==> src/rtl/opb_bridge_pkg.sv <==
// Shared types and constants for the APB-to-OPB bridge.
package opb_bridge_pkg;

  typedef enum logic [1:0] {
    IDLE   = 2'd0,
    STROBE = 2'd1,
    WAIT   = 2'd2,
    DONE   = 2'd3
  } state_t;

  localparam int          OPB_ADDR_W     = 24;
  localparam logic [31:0] UNMAPPED_RDATA = 32'hDEAD_BEEF;
  localparam int          WAIT_CNT_W     = 4;

  // The counter signals zero on the last wait cycle, so it is loaded with cycles-1.
  function automatic logic [WAIT_CNT_W-1:0] wait_load(input int cycles);
    if (cycles > 32'sd0) begin
      return WAIT_CNT_W'(cycles - 32'sd1);
    end else begin
      return {WAIT_CNT_W{1'b0}};
    end
  endfunction

endpackage

==> src/rtl/opb_wait_counter.sv <==
// Loadable 4-bit down counter with a registered zero flag, used to time
// the gap between an OPB strobe and the APB completion.
module opb_wait_counter
  import opb_bridge_pkg::*;
(
  input  logic                  clk,
  input  logic                  rst_n,
  input  logic                  load,
  input  logic [WAIT_CNT_W-1:0] load_val,
  input  logic                  dec,
  output logic                  zero
);

  localparam logic [WAIT_CNT_W-1:0] CNT_ZERO = {WAIT_CNT_W{1'b0}};
  localparam logic [WAIT_CNT_W-1:0] CNT_ONE  = {{(WAIT_CNT_W-1){1'b0}}, 1'b1};

  logic [WAIT_CNT_W-1:0] cnt_r;
  logic [WAIT_CNT_W-1:0] cnt_nxt_s;
  logic                  zero_r;

  // Next count: load wins over decrement; decrement stops at zero.
  always_comb begin
    cnt_nxt_s = cnt_r;
    if (load) begin
      cnt_nxt_s = load_val;
    end else if (dec && !zero_r) begin
      cnt_nxt_s = cnt_r - CNT_ONE;
    end else begin
      cnt_nxt_s = cnt_r;
    end
  end

  // Count register and its zero flag, both registered.
  always_ff @(posedge clk or negedge rst_n) begin
    if (!rst_n) begin
      cnt_r  <= CNT_ZERO;
      zero_r <= 1'b1;
    end else begin
      cnt_r  <= cnt_nxt_s;
      zero_r <= (cnt_nxt_s == CNT_ZERO);
    end
  end

  assign zero = zero_r;

endmodule

==> src/rtl/apb_opb_bridge.sv <==
// APB3 slave that turns each transfer into one single-cycle OPB read or
// write strobe, then completes the APB access after a fixed wait count.
// Optional feature macro: OPB_BRIDGE_UNMAPPED_ERR_EN (OPB_HIT=0 gives
// PSLVERR and, for reads, the UNMAPPED_RDATA pattern).
module apb_opb_bridge
  import opb_bridge_pkg::*;
#(
  parameter int ADDR_W  = OPB_ADDR_W,
  parameter int DATA_W  = 32,
  parameter int RD_WAIT = 2,
  parameter int WR_WAIT = 0
) (
  input  logic              SYSCLK,
  input  logic              SYSRST_N,
  input  logic              PSEL,
  input  logic              PENABLE,
  input  logic              PWRITE,
  input  logic [31:0]       PADDR,
  input  logic [DATA_W-1:0] PWDATA,
  output logic [DATA_W-1:0] PRDATA,
  output logic              PREADY,
  output logic              PSLVERR,
  output logic [ADDR_W-1:0] OPB_ADDR,
  output logic [DATA_W-1:0] OPB_DI,
  output logic              OPB_RE,
  output logic              OPB_WE,
  input  logic [DATA_W-1:0] OPB_DO,
  input  logic              OPB_HIT
);

  localparam logic [WAIT_CNT_W-1:0] RD_LOAD     = wait_load(RD_WAIT);
  localparam logic [WAIT_CNT_W-1:0] WR_LOAD     = wait_load(WR_WAIT);
  localparam logic                  RD_NO_WAIT  = (RD_WAIT <= 32'sd0);
  localparam logic                  WR_NO_WAIT  = (WR_WAIT <= 32'sd0);

  state_t              state_r;
  logic                dir_r;
  logic [ADDR_W-1:0]   opb_addr_r;
  logic [DATA_W-1:0]   opb_di_r;
  logic                opb_re_r;
  logic                opb_we_r;
  logic [DATA_W-1:0]   prdata_r;
  logic                pready_r;
  logic                cnt_load_s;
  logic [WAIT_CNT_W-1:0] cnt_val_s;
  logic                cnt_dec_s;
  logic                cnt_zero_s;
  logic                no_wait_s;
  logic                complete_s;
  logic [DATA_W-1:0]   rd_data_s;
  logic                unused_s;

  // PENABLE is not needed: the setup cycle alone starts the transfer.
  // Upper PADDR bits alias onto the OPB window.
  assign unused_s  = ^{PENABLE, PADDR[31:ADDR_W], OPB_HIT};
  assign no_wait_s = dir_r ? WR_NO_WAIT : RD_NO_WAIT;

`ifdef OPB_BRIDGE_UNMAPPED_ERR_EN
  localparam logic [DATA_W-1:0] UNMAPPED_DATA = DATA_W'(UNMAPPED_RDATA);

  logic hit_r;
  logic hit_now_s;
  logic pslverr_r;

  // Decoder hit is valid while the strobe is out; a zero-wait completion uses it live.
  assign hit_now_s = (state_r == STROBE) ? OPB_HIT : hit_r;
  assign rd_data_s = hit_now_s ? OPB_DO : UNMAPPED_DATA;

  // Remember whether the decoder claimed the strobed address.
  always_ff @(posedge SYSCLK or negedge SYSRST_N) begin
    if (!SYSRST_N) begin
      hit_r <= 1'b0;
    end else if (state_r == STROBE) begin
      hit_r <= OPB_HIT;
    end else begin
      hit_r <= hit_r;
    end
  end

  // Error response accompanies PREADY for unclaimed addresses.
  always_ff @(posedge SYSCLK or negedge SYSRST_N) begin
    if (!SYSRST_N) begin
      pslverr_r <= 1'b0;
    end else begin
      pslverr_r <= complete_s & ~hit_now_s;
    end
  end

  assign PSLVERR = pslverr_r;
`else
  assign rd_data_s = OPB_DO;
  assign PSLVERR   = 1'b0;
`endif

  // Counter control: load on the strobe cycle, count down while waiting.
  always_comb begin
    cnt_load_s = 1'b0;
    cnt_val_s  = RD_LOAD;
    cnt_dec_s  = 1'b0;
    case (state_r)
      STROBE: begin
        cnt_load_s = 1'b1;
        if (dir_r) begin
          cnt_val_s = WR_LOAD;
        end else begin
          cnt_val_s = RD_LOAD;
        end
      end
      WAIT: begin
        cnt_dec_s = 1'b1;
      end
      default: begin
        cnt_load_s = 1'b0;
        cnt_dec_s  = 1'b0;
      end
    endcase
  end

  // Transfer completes when the wait has elapsed and the master still selects us.
  always_comb begin
    complete_s = 1'b0;
    case (state_r)
      STROBE:  complete_s = PSEL & no_wait_s;
      WAIT:    complete_s = PSEL & cnt_zero_s;
      default: complete_s = 1'b0;
    endcase
  end

  opb_wait_counter u_wait_counter (
    .clk      (SYSCLK),
    .rst_n    (SYSRST_N),
    .load     (cnt_load_s),
    .load_val (cnt_val_s),
    .dec      (cnt_dec_s),
    .zero     (cnt_zero_s)
  );

  // Main sequencer: capture on setup, one strobe cycle, wait, then done.
  always_ff @(posedge SYSCLK or negedge SYSRST_N) begin
    if (!SYSRST_N) begin
      state_r    <= IDLE;
      dir_r      <= 1'b0;
      opb_addr_r <= {ADDR_W{1'b0}};
      opb_di_r   <= {DATA_W{1'b0}};
      opb_re_r   <= 1'b0;
      opb_we_r   <= 1'b0;
    end else begin
      case (state_r)
        IDLE: begin
          if (PSEL) begin
            opb_addr_r <= PADDR[ADDR_W-1:0];
            opb_di_r   <= PWDATA;
            dir_r      <= PWRITE;
            opb_we_r   <= PWRITE;
            opb_re_r   <= ~PWRITE;
            state_r    <= STROBE;
          end else begin
            opb_we_r <= 1'b0;
            opb_re_r <= 1'b0;
            state_r  <= IDLE;
          end
        end
        STROBE: begin
          opb_we_r <= 1'b0;
          opb_re_r <= 1'b0;
          if (!PSEL) begin
            state_r <= IDLE;
          end else if (complete_s) begin
            state_r <= DONE;
          end else begin
            state_r <= WAIT;
          end
        end
        WAIT: begin
          if (!PSEL) begin
            state_r <= IDLE;
          end else if (complete_s) begin
            state_r <= DONE;
          end else begin
            state_r <= WAIT;
          end
        end
        DONE: begin
          opb_we_r <= 1'b0;
          opb_re_r <= 1'b0;
          state_r  <= IDLE;
        end
        default: begin
          opb_we_r <= 1'b0;
          opb_re_r <= 1'b0;
          state_r  <= IDLE;
        end
      endcase
    end
  end

  // Completion outputs: one-cycle PREADY, read data captured only for reads.
  always_ff @(posedge SYSCLK or negedge SYSRST_N) begin
    if (!SYSRST_N) begin
      pready_r <= 1'b0;
      prdata_r <= {DATA_W{1'b0}};
    end else begin
      pready_r <= complete_s;
      if (complete_s && !dir_r) begin
        prdata_r <= rd_data_s;
      end else begin
        prdata_r <= prdata_r;
      end
    end
  end

  assign PRDATA   = prdata_r;
  assign PREADY   = pready_r;
  assign OPB_ADDR = opb_addr_r;
  assign OPB_DI   = opb_di_r;
  assign OPB_RE   = opb_re_r;
  assign OPB_WE   = opb_we_r;

endmodule

==> config.mk <==
export PLATFORM = asap7
export DESIGN_NAME = apb_opb_bridge
export DESIGN_NICKNAME = d
export VERILOG_FILES = /design/src/rtl/opb_bridge_pkg.sv /design/src/rtl/opb_wait_counter.sv /design/src/rtl/apb_opb_bridge.sv
export SDC_FILE = /design/constraint.sdc
export NUM_CORES = 1
export LEC_CHECK = 0
export BUFFER_PORTS_ARGS = -buffer_cell BUFx2_ASAP7_75t_R
export CORE_ASPECT_RATIO = 1.5
export CORE_MARGIN = 1
export CORE_UTILIZATION = 54
export CORNER = TC
export CTS_CLUSTER_DIAMETER = 10
export DETAILED_ROUTE_END_ITERATION = 8
export GPL_TIMING_DRIVEN = 0
export PLACE_DENSITY = 0.95
export SETUP_SLACK_MARGIN = 50.0
export SLEW_MARGIN = 25
export SYNTH_ARGS = -nofsm -noshare
export SYNTH_HDL_FRONTEND = slang
export SYNTH_SLANG_ARGS = --single-unit
==> constraint.sdc <==
# times in ps, capacitances in fF
create_clock -name SYSCLK -period 615 [get_ports SYSCLK]
set_input_delay 30.75 -clock SYSCLK [delete_from_list [all_inputs] [get_ports SYSCLK]]
set_output_delay 30.75 -clock SYSCLK [all_outputs]
set_load 3 [all_outputs]
==> results of run 1 <==
[critical path, delay by kind of cell (launching register included)]
family,cells,cell delay (ps)
AO/OA/AOI/OAI,1,16
buffers and inverters,3,88
AND/OR/NAND/NOR,2,61
flip-flops,1,70
[area by class of cell]
class	instances	area share, %
clock inverters	5	0.457
plain buffers	22	2.89
repair buffers	298	23.2
tie cells	100	4.57
clock buffers	11	1.25
well taps	98	2.99
inverters	97	4.55
flip-flops and latches	99	39.2
multi-input cells	213	20.8
[cells in the mapped netlist, drive strengths merged]
cell type / n / area share, %
DFFASRHQN: 99 / 58
INV: 97 / 6.7
AO21: 86 / 12
AND2: 56 / 7.6
NOR2: 34 / 4.6
BUF: 22 / 4.3
OA21: 8 / 1.3
AND3: 6 / 0.83
NAND2: 5 / 0.68
AOI21: 4 / 0.72
OR2: 4 / 0.54
OR3: 4 / 0.54
AND5: 2 / 0.63
XNOR2: 2 / 0.50
AOI221: 1 / 0.32
OAI21: 1 / 0.18
TIEHI: 1 / 0.068
TIELO: 1 / 0.068
[worst max-delay path by stage]
stage | end | slack, ps | cells after the start
after global placement | u_wait_counter.zero | 341 | 1
after detailed placement | OPB_DI[15] | 366 | 6
after CTS | OPB_DI[11] | 360 | 6
final | OPB_DI[10] | 358 | 6
after floorplan | PRDATA[0] | 387 | 6
after global routing | OPB_DI[17] | 354 | 6
[power by group through the flow]
stage	Combinational (mW)	Clock (mW)	Sequential, mW
floorplan	0.329	0	0.361
global placement	0.456	0	0.365
detailed placement	0.464	0	0.367
CTS	0.478	0.103	0.361
global route	0.504	0.110	0.368
finish	0.487	0.104	0.363
[timing repair]
action                                 4_1_cts  5_1_grt
resized for setup                            0        0
setup buffers                                0        0
hold buffers                                97       17
endpoints found under the hold margin      123       17
[sequential cells by signal, summed over array words and instances (netlist names)]
name / flops
OPB_ADDR: 24
u_wait_counter.zero: 1
PREADY: 1
u_wait_counter.cnt_r: 4
OPB_DI: 32
OPB_RE: 1
dir_r: 1
OPB_WE: 1
PRDATA: 32
state_r: 2
[logic make-up after synthesis]
kind of cell	count (synthesis)	synth area share, %
AND/OR/NAND/NOR	111	15.4
flip-flops	99	58.0
AO/OA/AOI/OAI	100	14.9
other	2	0.135
XOR/XNOR	2	0.496
buffers and inverters	119	11.0
[metal layers]
layer	share of wire [%]	up-vias	wire length (µm)	track usage, %
M7	0	-	0	0
M5	7.6	2	132	5.48
M2	28	2852	492	22.4
M3	54	457	943	27.7
M6	0	2	0	0
M4	9.7	133	169	3.35
M1	-	2013	-	-
[per-stage QoR]
| step | std cells | setup WS (ps) |
|---|---|---|
| after floorplan | 531 | 387 |
| after detailed placement | 813 | 366 |
| after global routing | 943 | 354 |
| final | 943 | 358 |
| after global placement | 811 | 341 |
| after CTS | 926 | 360 |
==> flow_summary.json, run 1 <==
{
  "cts_sinks": 99,
  "nets": 942,
  "min_to": "PRDATA[20]",
  "p_seq_share_pct": 38.1,
  "finalInstanceArea_um2": 95.7,
  "ir_drop_mv": 2.82,
  "yosysWarnings": 1,
  "ys_seq_area_share_pct": 58.0,
  "grt_util_all_layers_pct": 12.2,
  "power_mw": 0.953,
  "worstSetupPathType": "reg2reg",
  "area_delta_synth_final_pct": 48.0,
  "rows": 49,
  "rsz0062_at_grt": "false",
  "setup_viol": 0,
  "yosysUniqueCellTypes": 26,
  "p_leak_nw": 69.2,
  "cp.arrival_ps": 306,
  "avgSynthCellArea_um2": 0.149,
  "min_period_ps": 257,
  "share_comb_of_total_power_pct": 51.0,
  "synth_seq_cells": 99,
  "coreArea_um2": 118,
  "fin_crit_sh_pct": 41.8,
  "htreeDepth": 3,
  "crit_path_cell_trace": "BUFx12f, AND3x2, BUFx3, BUFx3, AND2x2, AO21x2",
  "regArea_um2": 37.5,
  "syn-cell-area_um2": 64.7,
  "cp_slowest_cell": "DFFASRHQNx1",
  "dieHeight_um": 15.4,
  "gp_congestion": 0.566,
  "fin_skew_ps": 4.67,
  "syn_inst": 433,
  "cts_buffers": 9,
  "grt_max_degree": 40,
  "firstDrtPassIters": 4,
  "critPathLaunchType": "flip-flop",
  "n_antenna_cell": 0,
  "multiInputGateArea_um2": 19.9,
  "dp_hpwl_um": 1170,
  "drive_above_1_share_pct": 52.9,
  "drc_errors": 0,
  "ff2ff_setup_slack_ps": 358,
  "grt_overflow_total": 0,
  "r2r-end": "OPB_DI[10]",
  "hold-worst-slack_ps": 3.43,
  "grt_pass1_wl_um": 2660,
  "end_kind": "flip-flop",
  "slew_viol_final": 0,
  "status": "completed",
  "p_switching_mw": 0.371,
  "die_x_um": 10.9,
  "required_ps": 664,
  "final_cell_mix": "BUFx2 (302), DFFASRHQNx1 (99), TIEHIx1 (99)",
  "max_clock_freq_mhz": 3890,
  "rr_startpoint": "state_r[1]",
  "post-route-util_pct": 81.2,
  "clockRootBuffer": "BUFx4",
  "cpPeakStageDelay_ps": 70,
  "holdPathStages": 3,
  "clk_latency_ps": 65,
  "clkPwrFrac_pct": 10.9,
  "final_common_cell": "BUFx2",
  "hold_viol": 0,
  "crit_top_cell": "BUFx3",
  "reg2reg_depth": 6,
  "num_vias": 5459,
  "tritoncts": "built",
  "start_util_pct": 54.9,
  "ioPinCount": 194,
  "ant_nets": 0,
  "wire_per_inst_um": 1.84,
  "grt_pass1_vias": 5475,
  "viasPerCell": 5.79,
  "power.internal_mw": 0.583,
  "numPortBuffers": 182,
  "placed_area_um2": 85.8,
  "cp_max_fo": 10,
  "worst_pin_slew_ps": 135,
  "relSlewSlack_pct": 57.8,
  "hold_path.class": "in2reg",
  "switching_share_pct": 38.9,
  "fillerInstances": 471,
  "clock_path_buffers": 2,
  "hold_start": "OPB_DO[20]",
  "clk_pin_slew_ps": 28,
  "pwr_density_cell_mw_per_mm2": 9960,
  "drtIter0Drc": 84,
  "die_area_um2": 168,
  "crit_start": "state_r[1]",
  "setup_tns_ps": 0,
  "maxCapViolCount": 0,
  "routed_wl_um": 1740
}
(Power assumes the default switching activity.)
==> run 2: changes to the inputs <==
--- a/config.mk
+++ b/config.mk
@@ -5,15 +5,16 @@
 export SDC_FILE = /design/constraint.sdc
 export NUM_CORES = 1
 export LEC_CHECK = 0
+export ABC_AREA = 1
 export BUFFER_PORTS_ARGS = -buffer_cell BUFx2_ASAP7_75t_R
 export CORE_ASPECT_RATIO = 1.5
 export CORE_MARGIN = 1
-export CORE_UTILIZATION = 54
+export CORE_UTILIZATION = 51
 export CORNER = TC
 export CTS_CLUSTER_DIAMETER = 10
 export DETAILED_ROUTE_END_ITERATION = 8
 export GPL_TIMING_DRIVEN = 0
-export PLACE_DENSITY = 0.95
+export PLACE_DENSITY = 0.94
 export SETUP_SLACK_MARGIN = 50.0
 export SLEW_MARGIN = 25
 export SYNTH_ARGS = -nofsm -noshare
==> constraint.sdc (replaced) <==
# times in ps, capacitances in fF
create_clock -name SYSCLK -period 238 [get_ports SYSCLK]
set_input_delay 11.9 -clock SYSCLK [delete_from_list [all_inputs] [get_ports SYSCLK]]
set_output_delay 11.9 -clock SYSCLK [all_outputs]
set_load 3 [all_outputs]
==> flow_summary.json, run 2 <==
{
  "gp_congestion": 0.589,
  "setup_tns_ps": -2088,
  "tritoncts": "built",
  "yosysUniqueCellTypes": 20,
  "cts_sinks": 99,
  "dp_hpwl_um": 1210,
  "syn-cell-area_um2": 67.9,
  "grt_overflow_total": 0,
  "crit_top_cell": "OAI21x1",
  "firstDrtPassIters": 4,
  "viasPerCell": 6.45,
  "ys.flop_type": "DFFASRHQNx1",
  "synth_seq_cells": 99,
  "hold_path.class": "in2reg",
  "drc_errors": 0,
  "ys_top_cells_by_count": "INVx1 (131), DFFASRHQNx1 (99), OAI21x1 (71)",
  "grt_pass1_vias": 6586,
  "cp_top_family": "buffers and inverters",
  "dp_slack_ps": -42.7,
  "min_period_ps": 271,
  "fillerInstances": 249,
  "pwr_density_cell_mw_per_mm2": 27400,
  "post-route-util_pct": 95.8,
  "violations": "negative setup slack",
  "ant_nets": 0,
  "numPortBuffers": 182,
  "dieHeight_um": 16.1,
  "nets": 1241,
  "clock_path_buffers": 2,
  "max_clock_freq_mhz": 3690,
  "clockRootBuffer": "BUFx4",
  "dp_cells": 860,
  "wire_per_inst_um": 2.60,
  "drive_above_1_share_pct": 58.5,
  "status": "finished, violations left",
  "ioPinCount": 194,
  "grt_pass1_wl_um": 3410,
  "relSlewSlack_pct": 38.0,
  "final_cell_mix": "BUFx2 (392), BUFx3 (147), DFFASRHQNx1 (99), TIEHIx1 (99), INVx1 (98)",
  "drtIter0Drc": 155,
  "timing.final.ws_setup_ps": -33.4,
  "area_delta_synth_final_pct": 85.1,
  "required_ps": 288,
  "setup_viol": 93,
  "clk_latency_ps": 67,
  "worst_pin_slew_ps": 199,
  "cp.arrival_ps": 321,
  "rsz0062_at_grt": "true",
  "num_vias": 8035,
  "routed_wl_um": 3240,
  "synth_area_leader_cell": "DFFASRHQNx1",
  "hold_viol": 0,
  "htreeDepth": 3,
  "ir_drop_mv": 9.32,
  "fin_skew_ps": 5.01,
  "slew_viol_final": 0,
  "ys_seq_area_share_pct": 55.3,
  "coreArea_um2": 131,
  "start_util_pct": 51.8,
  "yosysMostFrequentCell": "INVx1",
  "rows": 52,
  "syn_inst": 474,
  "p_leak_nw": 100,
  "die_area_um2": 184,
  "cp_max_fo": 7,
  "cp_slowest_cell": "DFFASRHQNx1",
  "maxCapViolCount": 0,
  "grt_util_all_layers_pct": 14.7,
  "synthArstFlopShare_pct": 100,
  "end_kind": "flip-flop",
  "cp_num_buf_inv": 3,
  "final_cell_count_no_fill": 1246,
  "grt_max_degree": 40,
  "final_common_cell": "BUFx2",
  "clk_pin_slew_ps": 30,
  "synth_area_leaders": "DFFASRHQNx1 (55%), OAI21x1 (12%), INVx1 (8.4%), NOR2x1 (8.4%), AO21x1 (7.5%)",
  "n_antenna_cell": 0,
  "cts_buffers": 9,
  "crit_path_cell_trace": "BUFx12, OAI21x1, OAI21x1, BUFx3, NAND2x2, BUFx6f, OAI21x1, OAI21x1",
  "yosysWarnings": 1,
  "avgSynthCellArea_um2": 0.143,
  "critPathLaunchType": "flip-flop",
  "die_x_um": 11.4,
  "cpPeakStageDelay_ps": 68,
  "synth_top_area_share_pct": 55.3,
  "worstSetupPathType": "reg2reg",
  "fin_crit_sh_pct": 114
}
-- run 2: where the power goes --
| part | internal, mW | switching, mW | leakage, nW | total, mW |
|---|---|---|---|---|
| Clock | 0.0944 | 0.178 | 1.74 | 0.273 |
| Combinational | 1.05 | 1.15 | 81.7 | 2.20 |
| Sequential | 0.794 | 0.174 | 16.6 | 0.968 |
| Total | 1.94 | 1.50 | 100 | 3.44 |
-- run 2: worst register-to-register path, stage by stage, from the launching register on --
cell and delay (ps):
DFFASRHQNx1 68, BUFx12 35, OAI21x1 18, OAI21x1 18, BUFx3 25, NAND2x2 28, BUFx6f 32, OAI21x1 15
OAI21x1 14
-- run 2: timing repair --
| item | CTS | global route |
|---|---|---|
| endpoints found under the hold margin | 132 | 61 |
| endpoints found under the setup margin | 127 | 179 |
| hold buffers | 186 | 84 |
| setup buffers | 44 | 49 |
| pin swaps | 12 | 8 |
| gates cloned | 9 | 0 |
| resized for setup | 37 | 103 |
-- run 2: routing by layer --
metal,vias to the layer above,wire length [µm],share of wire (%),GRT usage [%]
M1,2636,-,-,-
M6,0,0,0,0
M4,214,472,15,4.80
M5,0,283,8.7,4.51
M7,-,0,0,0
M2,4049,771,24,26.5
M3,1136,1710,53,35.0
-- run 2: cells by family after synthesis --
logic type      count (synthesis)  share of synthesized area [%]
compound gates                135                           20.7
xor+xnor                        2                          0.473
flops                          99                           55.3
buf+inv                       158                           12.5
simple gates                   78                           10.9
other cells                     2                          0.129
-- run 2: worst paths after layout --
| kind | start | endpoint | slack (ps) | cells past startpoint |
|---|---|---|---|---|
| worst max-delay path | state_r[1] | PRDATA[21] | -33 | 8 |
| worst min-delay path | PWDATA[30] | OPB_DI[30] | 4 | 4 |
| worst max register to register | state_r[1] | PRDATA[21] | -33 | 8 |
| worst min register to register | PRDATA[29] | PRDATA[29] | 66 | 3 |
| max in group asynchronous | SYSRST_N | PRDATA[29] | 141 | 5 |
| min in group asynchronous | SYSRST_N | OPB_ADDR[9] | 6 | 5 |
-- run 2: layout make-up --
type                            count  area, µm²  area share, %
Clock buffer                       10       1.12          0.893
Buffer                             25       4.48           3.56
Tie cell                          100       4.37           3.48
Sequential cell                    99       37.5           29.9
Inverter                          133       6.46           5.14
Multi-Input combinational cell    215       23.7           18.8
Clock inverter                      4      0.321          0.255
Tap cell                          104       3.03           2.41
Timing Repair Buffer              556       44.7           35.6
-- run 2: metrics by stage --
stage,hold slack [ps],total power [mW],area [µm²]
floorplan,-14.8,2.07,75.5
global placement,33.6,2.41,91.8
detailed placement,33.9,2.45,92.5
CTS,-36.5,2.97,113
global route,1.15,3.50,126
finish,3.71,3.44,126
==> run 3: changes to the inputs <==
--- a/config.mk
+++ b/config.mk
@@ -14,7 +14,8 @@
 export CTS_CLUSTER_DIAMETER = 10
 export DETAILED_ROUTE_END_ITERATION = 8
 export GPL_TIMING_DRIVEN = 0
-export PLACE_DENSITY = 0.94
+export PLACE_DENSITY = 0.83
+export RECOVER_POWER = 50
 export SETUP_SLACK_MARGIN = 50.0
 export SLEW_MARGIN = 25
 export SYNTH_ARGS = -nofsm -noshare
==> flow_summary.json, run 3 (synthesis results as in run 2) <==
{
  "status": "finished, violations left",
  "violations": "negative setup slack",
  "switching_share_pct": 43.7,
  "nets": 1242,
  "timing.final.ws_setup_ps": -42.0,
  "min_period_ps": 280,
  "clk_latency_ps": 67,
  "coreArea_um2": 131,
  "placed_area_um2": 92.6,
  "share_comb_of_total_power_pct": 63.4,
  "fin_crit_sh_pct": 118,
  "clock_path_buffers": 2,
  "drive_above_1_share_pct": 58.7,
  "critPathLaunchType": "flip-flop",
  "gp_congestion": 0.561,
  "cp_num_buf_inv": 4,
  "n_antenna_cell": 0,
  "drtIter0Drc": 102,
  "htreeDepth": 3,
  "dp_cells": 860,
  "die_area_um2": 184,
  "grt_max_degree": 48,
  "crit_top_cell": "NAND2x2",
  "grt_pass1_vias": 6426,
  "cpPeakStageDelay_ps": 69,
  "ioPinCount": 194,
  "routed_wl_um": 3040,
  "hold_path.class": "in2async",
  "rows": 52,
  "hold-worst-slack_ps": 3.03,
  "num_vias": 7992,
  "worst_pin_slew_ps": 170,
  "worstSetupPathType": "reg2reg",
  "cp_max_fo": 5,
  "grt_util_all_layers_pct": 13.4,
  "relSlewSlack_pct": 47.0,
  "fin_skew_ps": 5.49,
  "hold_viol": 0,
  "cts_sinks": 99,
  "cp_top_family": "buffers and inverters",
  "cp.arrival_ps": 328,
  "crit_path_cell_trace": "BUFx12, INVx8, NAND2x2, AOI21x1, AND2x4, NAND2x2, BUFx6f, BUFx12f, OAI21x1",
  "p_seq_share_pct": 28.3,
  "grt_overflow_total": 0,
  "dp_hpwl_um": 1180,
  "dieHeight_um": 16.1,
  "slew_viol_final": 0,
  "grt_pass1_wl_um": 3210,
  "die_x_um": 11.4,
  "numPortBuffers": 182,
  "finalInstanceArea_um2": 125,
  "cts_buffers": 9,
  "setup_viol": 110,
  "required_ps": 286,
  "clk_pin_slew_ps": 32,
  "firstDrtPassIters": 4,
  "clkPwrFrac_pct": 8.3,
  "drc_errors": 0,
  "wire_per_inst_um": 2.44,
  "final_cell_count_no_fill": 1249,
  "power.internal_mw": 1.92,
  "p_leak_nw": 98.2,
  "ant_nets": 0,
  "cp_slowest_cell": "DFFASRHQNx1",
  "reg2reg_depth": 9,
  "rsz0062_at_grt": "true",
  "final_cell_mix": "BUFx2 (409), BUFx3 (138), DFFASRHQNx1 (99), TIEHIx1 (99), INVx1 (98)",
  "dp_slack_ps": -42.9,
  "maxCapViolCount": 0,
  "start_util_pct": 51.8,
  "ir_drop_mv": 10.6,
  "area_delta_synth_final_pct": 84.1,
  "viasPerCell": 6.40,
  "pwr_density_cell_mw_per_mm2": 27300,
  "clockRootBuffer": "BUFx4",
  "cp_num_cells": 9,
  "final_common_cell": "BUFx2",
  "max_clock_freq_mhz": 3570,
  "tritoncts": "built",
  "setup_tns_ps": -1556,
  "end_kind": "flip-flop",
  "p_switching_mw": 1.49
}
==> run 3: worst paths after layout <==
path                                   end  slack, ps  startpoint
worst max-delay path            PRDATA[27]        -42  state_r[1]
worst min-delay path            OPB_DI[11]          3    SYSRST_N
worst max register to register  PRDATA[27]        -42  state_r[1]
worst min register to register   PRDATA[3]         67   PRDATA[3]
max in group asynchronous        PRDATA[1]         -4    SYSRST_N
min in group SYSCLK             PRDATA[28]          6  OPB_DO[28]
==> run 3: per-layer routing <==
layer  track usage [%]  vias up  routed length [µm]
M1                   -     2640                   -
M2                25.4     4128                 756
M3                30.8     1045                1640
M4                4.97      179                 467
M5                4.00        0                 181
M6                   0        0                   0
M7                   0        -                   0
==> run 3: metrics by stage <==
step / utilization, % / power (mW)
2_1_floorplan: - / 2.07
6_report: 95.3 / 3.41
3_5_place_dp: 70.6 / 2.45
4_1_cts: 86.5 / 2.97
3_3_place_gp: 70.0 / 2.42
5_1_grt: 95.3 / 3.47
==> run 3: power by group through the flow <==
stage | Combinational [mW] | Clock (mW) | Sequential [mW]
2_1_floorplan | 1.10 | 0 | 0.970
3_3_place_gp | 1.44 | 0 | 0.983
3_5_place_dp | 1.46 | 0 | 0.990
4_1_cts | 1.77 | 0.272 | 0.927
5_1_grt | 2.21 | 0.288 | 0.970
6_report | 2.16 | 0.283 | 0.966
==> run 3: worst min-delay path, delay by kind of cell <==
kind                   cells  cell delay [ps]
buffers and inverters      4               97
==> run 3: layout make-up <==
cell class,instances,area [µm²]
plain buffers,25,4.36
repair buffers,557,43.9
well taps,104,3.03
clock buffers,11,1.20
tie cells,100,4.37
multi-input cells,215,23.7
clock inverters,5,0.437
flip-flops and latches,99,37.5
inverters,133,6.46
fillers,242,6.20
==> run 3: timing repair <==
action	in CTS	in global routing
endpoints found under the hold margin	146	61
resized for setup	24	87
cloned	4	0
hold buffers	187	85
endpoints found under the setup margin	128	174
pin swaps	4	8
setup buffers	46	51
